## config.mk

```make
export PLATFORM = ihp-sg13g2
export DESIGN_NAME = morse_symbol_tx
export DESIGN_NICKNAME = d
export VERILOG_FILES = /design/src/rtl/morse_symbol_tx.sv
export SDC_FILE = /design/constraint.sdc
export NUM_CORES = 1
export LEC_CHECK = 0
export ABC_CLOCK_PERIOD_IN_PS = 3300
export BUFFER_PORTS_ARGS = -buffer_cell sg13g2_buf_2
export CELL_PAD_IN_SITES_DETAIL_PLACEMENT = 0
export CELL_PAD_IN_SITES_GLOBAL_PLACEMENT = 1
export CORE_UTILIZATION = 49
export CTS_CLUSTER_SIZE = 4
export DETAILED_ROUTE_END_ITERATION = 6
export HOLD_SLACK_MARGIN = 0.05
export PLACE_DENSITY_LB_ADDON = 0.1
export SYNTH_ARGS = -nofsm -noshare
export SYNTH_HDL_FRONTEND = slang
export SYNTH_SLANG_ARGS = --single-unit
export TNS_END_PERCENT = 20
```

## constraint.sdc

```tcl
create_clock -name clk -period 3.3 [get_ports clk]
set_input_delay 0.66 -clock clk [delete_from_list [all_inputs] [get_ports clk]]
set_output_delay 0.66 -clock clk [all_outputs]
set_load 0.005 [all_outputs]
```

## src/rtl/morse_symbol_tx.sv

```systemverilog
// -----------------------------------------------------------------------------
// morse_symbol_tx
//
// Plays one Morse letter (up to MAX_LEN dots/dashes) on the game LED, timed by
// the shared 100 ms tick pulse. The game controller presents the letter code
// and pulses start. The block frames the letter with busy and ends it with a
// one-clock done pulse after the trailing gap.
//
// Ports:
//   clk       system clock
//   rst       synchronous reset, active-high
//   tick      one-clk-wide 100 ms timebase pulse
//   start     request to play the letter on sym_len/sym_bits
//   sym_len   number of elements (0..7, clamped to MAX_LEN)
//   sym_bits  element pattern, 1 = dash, 0 = dot, bit sym_len-1 sent first
//   busy      high while a letter is in progress
//   done      one-clk pulse when a letter (including tail gap) completes
//   led_out   LED drive, high = mark
//   abort     (only with MORSE_SYMBOL_TX_ABORT_EN) drops the current letter
//
// Optional feature macro: MORSE_SYMBOL_TX_ABORT_EN adds the abort input.
// -----------------------------------------------------------------------------
module morse_symbol_tx #(
    parameter int DOT_TICKS  = 2,
    parameter int DASH_TICKS = 6,
    parameter int GAP_TICKS  = 2,
    parameter int TAIL_TICKS = 6,
    parameter int MAX_LEN    = 5
) (
`ifdef MORSE_SYMBOL_TX_ABORT_EN
    input  logic               abort,
`endif
    input  logic               clk,
    input  logic               rst,
    input  logic               tick,
    input  logic               start,
    input  logic [2:0]         sym_len,
    input  logic [MAX_LEN-1:0] sym_bits,
    output logic               busy,
    output logic               done,
    output logic               led_out
);

    localparam int MAX_AB = (DOT_TICKS > DASH_TICKS) ? DOT_TICKS : DASH_TICKS;
    localparam int MAX_CD = (GAP_TICKS > TAIL_TICKS) ? GAP_TICKS : TAIL_TICKS;
    localparam int MAX_T  = (MAX_AB > MAX_CD) ? MAX_AB : MAX_CD;
    localparam int CNT_W  = $clog2(MAX_T) + 1;
    localparam int IDX_W  = (MAX_LEN > 1) ? $clog2(MAX_LEN) : 1;

    // Compare values are target-1: the tick that reaches the target is the
    // one seen while the counter still holds target-1.
    localparam logic [CNT_W-1:0] DOT_M1  = CNT_W'(DOT_TICKS - 1);
    localparam logic [CNT_W-1:0] DASH_M1 = CNT_W'(DASH_TICKS - 1);
    localparam logic [CNT_W-1:0] GAP_M1  = CNT_W'(GAP_TICKS - 1);
    localparam logic [CNT_W-1:0] TAIL_M1 = CNT_W'(TAIL_TICKS - 1);

    typedef enum logic [2:0] {
        IDLE = 3'd0,
        MARK = 3'd1,
        GAP  = 3'd2,
        TAIL = 3'd3,
        FIN  = 3'd4
    } state_t;

    state_t               state_r, state_s;
    logic [CNT_W-1:0]     cnt_r, cnt_s;
    logic [IDX_W-1:0]     idx_r, idx_s;
    logic [MAX_LEN-1:0]   bits_r, bits_s;
    // Set for a zero-length letter: FIN is then held one extra cycle with
    // busy high before done, so an empty letter still shows a busy cycle.
    logic                 empty_r, empty_s;
    logic                 busy_r, busy_s;
    logic                 done_r, done_s;
    logic                 led_r, led_s;
    logic [2:0]           len_eff_s;
    logic [CNT_W-1:0]     tgt_s;
    logic                 hit_s;
    logic                 abort_s;

`ifdef MORSE_SYMBOL_TX_ABORT_EN
    assign abort_s = abort;
`else
    assign abort_s = 1'b0;
`endif

    // Next-state, counter, index and letter-capture logic.
    always_comb begin
        state_s = state_r;
        cnt_s   = cnt_r;
        idx_s   = idx_r;
        bits_s  = bits_r;
        empty_s = empty_r;

        if (int'(sym_len) > MAX_LEN) begin
            len_eff_s = 3'(MAX_LEN);
        end else begin
            len_eff_s = sym_len;
        end

        case (state_r)
            MARK:    tgt_s = bits_r[idx_r] ? DASH_M1 : DOT_M1;
            GAP:     tgt_s = GAP_M1;
            TAIL:    tgt_s = TAIL_M1;
            default: tgt_s = {CNT_W{1'b0}};
        endcase
        hit_s = tick && (cnt_r == tgt_s);

        case (state_r)
            IDLE: begin
                if (start) begin
                    bits_s = sym_bits;
                    cnt_s  = {CNT_W{1'b0}};
                    if (len_eff_s == 3'd0) begin
                        state_s = FIN;
                        empty_s = 1'b1;
                    end else begin
                        state_s = MARK;
                        empty_s = 1'b0;
                        idx_s   = IDX_W'(len_eff_s - 3'd1);
                    end
                end else begin
                    state_s = IDLE;
                end
            end
            MARK: begin
                if (hit_s) begin
                    cnt_s   = {CNT_W{1'b0}};
                    state_s = (idx_r != {IDX_W{1'b0}}) ? GAP : TAIL;
                end else if (tick) begin
                    cnt_s = cnt_r + {{(CNT_W-1){1'b0}}, 1'b1};
                end else begin
                    cnt_s = cnt_r;
                end
            end
            GAP: begin
                if (hit_s) begin
                    cnt_s   = {CNT_W{1'b0}};
                    idx_s   = idx_r - {{(IDX_W-1){1'b0}}, 1'b1};
                    state_s = MARK;
                end else if (tick) begin
                    cnt_s = cnt_r + {{(CNT_W-1){1'b0}}, 1'b1};
                end else begin
                    cnt_s = cnt_r;
                end
            end
            TAIL: begin
                if (hit_s) begin
                    cnt_s   = {CNT_W{1'b0}};
                    state_s = FIN;
                end else if (tick) begin
                    cnt_s = cnt_r + {{(CNT_W-1){1'b0}}, 1'b1};
                end else begin
                    cnt_s = cnt_r;
                end
            end
            FIN: begin
                if (empty_r) begin
                    empty_s = 1'b0;
                    state_s = FIN;
                end else begin
                    state_s = IDLE;
                end
            end
            default: begin
                state_s = IDLE;
                cnt_s   = {CNT_W{1'b0}};
                empty_s = 1'b0;
            end
        endcase

        // Abort only acts on a letter in progress; in IDLE start has priority.
        if (abort_s && busy_r) begin
            state_s = IDLE;
            cnt_s   = {CNT_W{1'b0}};
            empty_s = 1'b0;
        end else begin
            state_s = state_s;
        end
    end

    // Output values for the next cycle, decoded from the next state so the
    // registered outputs line up with the state they describe.
    always_comb begin
        led_s  = (state_s == MARK);
        busy_s = (state_s == MARK) || (state_s == GAP) || (state_s == TAIL) ||
                 ((state_s == FIN) && empty_s);
        done_s = (state_s == FIN) && !empty_s;
    end

    // State, datapath and registered outputs with synchronous reset.
    always_ff @(posedge clk) begin
        if (rst) begin
            state_r <= IDLE;
            cnt_r   <= {CNT_W{1'b0}};
            idx_r   <= {IDX_W{1'b0}};
            bits_r  <= {MAX_LEN{1'b0}};
            empty_r <= 1'b0;
            busy_r  <= 1'b0;
            done_r  <= 1'b0;
            led_r   <= 1'b0;
        end else begin
            state_r <= state_s;
            cnt_r   <= cnt_s;
            idx_r   <= idx_s;
            bits_r  <= bits_s;
            empty_r <= empty_s;
            busy_r  <= busy_s;
            done_r  <= done_s;
            led_r   <= led_s;
        end
    end

    assign busy    = busy_r;
    assign done    = done_r;
    assign led_out = led_r;

endmodule

```

Yosys cells after proc, flatten, opt, wreduce, memory -nomap -nowiden. Index checks and enable logic that the tools add are counted.

Output and inout port bits: 3. Flip-flop bits (word level): 19. Memories: 0. Bits in latches: 0. Bits in writable memories: 0. Memory bits (read-only): 0. Bits of input ports: 12.

Reduce and logical (&&, ||, !) cells: 15. Magnitude comparators: 2. $mul: 0. $add $sub $neg: 3. Bitwise logic cells: 1. Div/mod/pow operators: 0. Shifts and indexed selects: 0. Equal/unequal tests: 13. Mux-type cells: 24.

Operators by type and width (count): 3-bit two-way mux (11); 3-bit one-hot mux with 5 select lines (1); 3-bit by 2-bit == test with 1-bit output, second input constant (4); 4-bit two-way mux (3); 4-bit one-hot mux with 3 select lines (1); 3-bit one-hot mux with 3 select lines (1); 3-bit by 1-bit == test with 1-bit output, second input constant (2); 3-bit == test, second input constant (2); 3-bit zero test (2); 2-bit inequality test, second input constant (3); 3-bit one-hot mux with 2 select lines (1); 3-bit by 1-bit subtractor with 3-bit output, second input constant (2); 4-bit by 1-bit adder with 4-bit output, second input constant (1); 4-bit == test (1); 3-bit by 4-bit < comparator with 1-bit output, second input constant (1); 1-bit two-way mux (4); 4-bit AND reduction (1); 1-bit binary-select mux with 3-bit select (1); 3-bit greater-than comparator, second input constant (1); 1-bit logical AND (3); 1-bit logical OR (3); 3-bit by 1-bit inequality test with 1-bit output, second input constant (1); 3-bit AND reduction (1); 3-bit nonzero test (1); other kinds (6) (6).

Logic depth before layout (Yosys ltp).
Depth after elaboration: 12. Gate-level depth with buffers: 8. Mapped depth without buffers: 6.

Worst setup path before layout. No wires, ideal clock.

Path type: input to register. Start: input port tick. End: register idx_r[2]. Arrival: 1372 ps. Data required time: 3162 ps. Path slack: 1789 ps. Cell stages on the path: 6. Setup time: 138 ps. Cells stage by stage: nand3_1 -> nor3_2 -> a21o_1 -> buf_8 -> a221oi_1 -> a221oi_1.

Longest elaborated chain between the ends: 3.

Ends and longest elaborated chain: start: declaration (line 35) `input logic tick,`; 1-bit logical AND (line 106) `hit_s = tick && (cnt_r == tgt_s);`; 2-bit inequality test (no line); 4-bit AND reduction (no line); end signal: assignment (line 195) `idx_r <= {IDX_W{1'b0}};`; end signal: assignment (line 204) `idx_r <= idx_s;`; end: declaration (line 67) `logic [IDX_W-1:0] idx_r, idx_s;`.

No other way between the ends. A chain may end at the register's enable or synchronous reset.

Worst setup path in the final report.
Start: input port sym_len[1]. End: register busy_r (netlist: busy).

Longest elaborated chain between the ends: 10. Elaborated cells between the ends (all ways): 17. Classes of those cells: order compare: 1; eq/ne: 4; mux: 7; reduce/logical: 5.

Ends and longest elaborated chain: start: declaration (line 37) `input logic [2:0] sym_len,`; 3-bit greater-than comparator (line 94) `if (int'(sym_len) > MAX_LEN) begin`; 3-bit two-way mux (*) (line 94); 3-bit zero test (*) (line 113) `if (len_eff_s == 3'd0) begin`; 3-bit two-way mux (line 113); 3-bit two-way mux (line 110) `if (start) begin`; 3-bit one-hot mux with 5 select lines (line 108) `case (state_r)`; 3-bit by 1-bit == test with 1-bit output / 3-bit by 2-bit == test with 1-bit output (equally long branches) (line 185) `busy_s = (state_s == MARK) || (state_s == GAP) || (state_s == TAIL) ||`; 1-bit logical OR (2 in a row) (line 185); 1-bit logical OR (*) (line 185); end signal: assignment (line 207) `busy_r <= busy_s;`; end: declaration (line 72) `logic busy_r, busy_s;`.

Mark *: on every way between the ends. The rest lies on a longest branch, timed or not.

==> impl_metrics.json <==
{
  "status": "finished clean",
  "vdd_drop_max_mv": 1.70,
  "ff2ff_setup_slack_ns": 1.88,
  "finalClockSkew_ns": 0.0115,
  "clk_latency_ns": 0.20,
  "cp_data_arrival_time_ns": 1.67,
  "rows": 17,
  "hp-start": "bits_r[2]$_SDFFE_PP0P_",
  "dieArea_um2": 10700,
  "drt_iter0_markers": 82,
  "htreeDepth": 2,
  "min_to": "bits_r[2]$_SDFFE_PP0P_",
  "synth_comb_area_leader": "simple AND/OR/NAND/NOR gates",
  "io_pins": 15,
  "yosys.cell_types.count": 29,
  "numCtsBuffers": 5,
  "crit_fanout": 7,
  "ys_warn_count": 1,
  "slew_headroom_pct": 83.7,
  "finalSetupViolCount": 0,
  "clockBufferDepth": 2,
  "first_pass_iters": 4,
  "slew_violations": 0,
  "netlist_area_um2": 2310,
  "holdPathStages": 2,
  "area_growth_pct": 9.99,
  "cp-end-kind": "flop",
  "fin_crit_ns": 1.60,
  "dp_hpwl_mm": 3.21,
  "fmax_ghz": 0.625,
  "synthMuxAreaShare_pct": 3.15,
  "wl_per_cell_um": 20.5,
  "worstMarginPinSlew_ns": 0.409,
  "grt_pass1_wl_mm": 6.64,
  "path_clk_slew_ns": 0.06,
  "start_kind": "input port",
  "postCtsHoldBufs": 0,
  "gp_congestion": 0.474,
  "cts_setup_buffers": 0,
  "seq_area_frac_synth_pct": 40.4,
  "core_um2": 4380,
  "yosys.area_share.simple_pct": 32.3,
  "grt_pass1_vias": 1213,
  "synth_xor_area_share_pct": 0,
  "drive_gt1_share_pct": 12.8,
  "grtUsageTotal_pct": 5.53,
  "synth-main-ff-cell": "dfrbpq_1",
  "p_leak_nw": 122,
  "hp-class": "reg2reg",
  "grt_setup_unrepaired": "no",
  "io_buffers": 14,
  "die_w_um": 104,
  "postSynthCellCount": 160,
  "syn_area_per_cell_um2": 14.4,
  "r2r_cells": 6,
  "root_buffer": "buf_2",
  "viasPerCell": 6.07,
  "hold_violations": 0,
  "rr_startpoint": "state_r[1]$_SDFF_PP0_",
  "nNetsFinal": 208,
  "timing.final.crit_share_pct": 48.5,
  "worst_slack_ns": 1.70,
  "cts_tree": "done",
  "nFillCells": 254,
  "antennaDiodeCount": 0,
  "antenna_found_initial": 0,
  "tapCellCount": 0,
  "synth_compound_area_share_pct": 16.9,
  "tns_ns": 0,
  "overflow": 0,
  "pre_cts_slack_ns": 1.51,
  "dr_total_vias": 1183,
  "drt_wl_total_mm": 3.99,
  "yosys_register_bits": 19,
  "ctsResizeCount": 0,
  "antenna_left": 0,
  "cp_data_required_time_ns": 3.37,
  "reg2reg_to": "idx_r[2]$_SDFFE_PP0P_",
  "numClockSinks": 19,
  "drc": 0,
  "path_class": "in2reg",
  "final_common_cell": "nand2_1",
  "final_cell_mix": "nand2_1, dfrbpq_1, tiehi, buf_2, a21oi_1",
  "multi_input_area_um2": 1210,
  "power_density_nw_per_um2": 205,
  "seqCellArea_um2": 931,
  "grt_max_degree": 9,
  "hold_ws_ns": 0.306,
  "drv_fanout": 0,
  "drv_cap": 0,
  "start_util_pct": 52.7,
  "die_y_um": 104
}
area by class of cell:
type	count	share of cell area, %
Inverter	8	1.79
Timing Repair Buffer	19	6.44
Clock inverter	1	0.215
Sequential cell	19	36.7
Multi-Input combinational cell	124	47.6
Tie cell	19	5.44
Clock buffer	5	1.79
critical path, stage by stage:
cell	delay [ns]
buf_2	0.08
nor3_1	0.31
nor2_1	0.11
a21o_1	0.20
a221oi_1	0.20
a21oi_1	0.11
Yosys cell counts, types with 4 or more instances:
cell | number | share of area, %
nor3_1 | 5 | 2.0
dfrbpq_1 | 19 | 40
nor4_1 | 5 | 2.4
nand3_1 | 9 | 3.5
o21ai_1 | 11 | 4.3
nor2_1 | 12 | 3.8
and2_1 | 6 | 2.4
or3_1 | 4 | 2.2
a221oi_1 | 5 | 3.1
nand2_1 | 20 | 6.3
a21oi_1 | 16 | 6.3
mux2_1 | 4 | 3.1
inv_1 | 7 | 1.7
nor2b_1 | 7 | 2.8
buf_1 | 4 | 1.3
metrics by stage:
step / total power [mW] / instance area [um^2] / util, % / std cells
after floorplan: 0.426 / 2440 / - / 178
after global placement: 0.440 / 2490 / 56.8 / 189
after detailed placement: 0.442 / 2490 / 56.8 / 189
after CTS: 0.523 / 2540 / 57.9 / 195
after global routing: 0.548 / 2540 / 57.9 / 195
final: 0.521 / 2540 / 57.9 / 195
sequential cells by signal (all words and copies together) (netlist names):
name     cells
busy         1
idx_r        3
bits_r       5
cnt_r        4
led_out      1
state_r      3
empty_r      1
done         1
worst max-delay path by stage:
stage	start	cells after the start	slack, ns	endpoint
floorplan	tick	6	1.79	idx_r[2]$_SDFFE_PP0P_
global placement	sym_len[1]	6	1.56	busy$_SDFF_PP0_
detailed placement	sym_len[1]	6	1.51	busy$_SDFF_PP0_
CTS	sym_len[1]	6	1.72	busy$_SDFF_PP0_
global route	sym_len[1]	6	1.64	busy$_SDFF_PP0_
finish	sym_len[1]	6	1.70	busy$_SDFF_PP0_
layer usage:
metal	track usage (%)	vias up	wire, um
Metal5	0	-	0
Metal4	0.273	0	173
Metal3	8.89	35	1930
Metal2	13.6	524	1890
Metal1	-	624	-
where the power goes:
part           internal (mW)  switching (mW)
Clock                 0.0311          0.0516
Sequential             0.332         0.00969
Combinational         0.0391          0.0578
Total                  0.402           0.119
cell families after synthesis:
group / Yosys count
buffers and inverters: 16
flip-flops: 19
AND/OR/NAND/NOR: 82
AO/OA/AOI/OAI: 38
multiplexers: 4
other: 1
No activity file was read; power rests on OpenSTA's default activity.
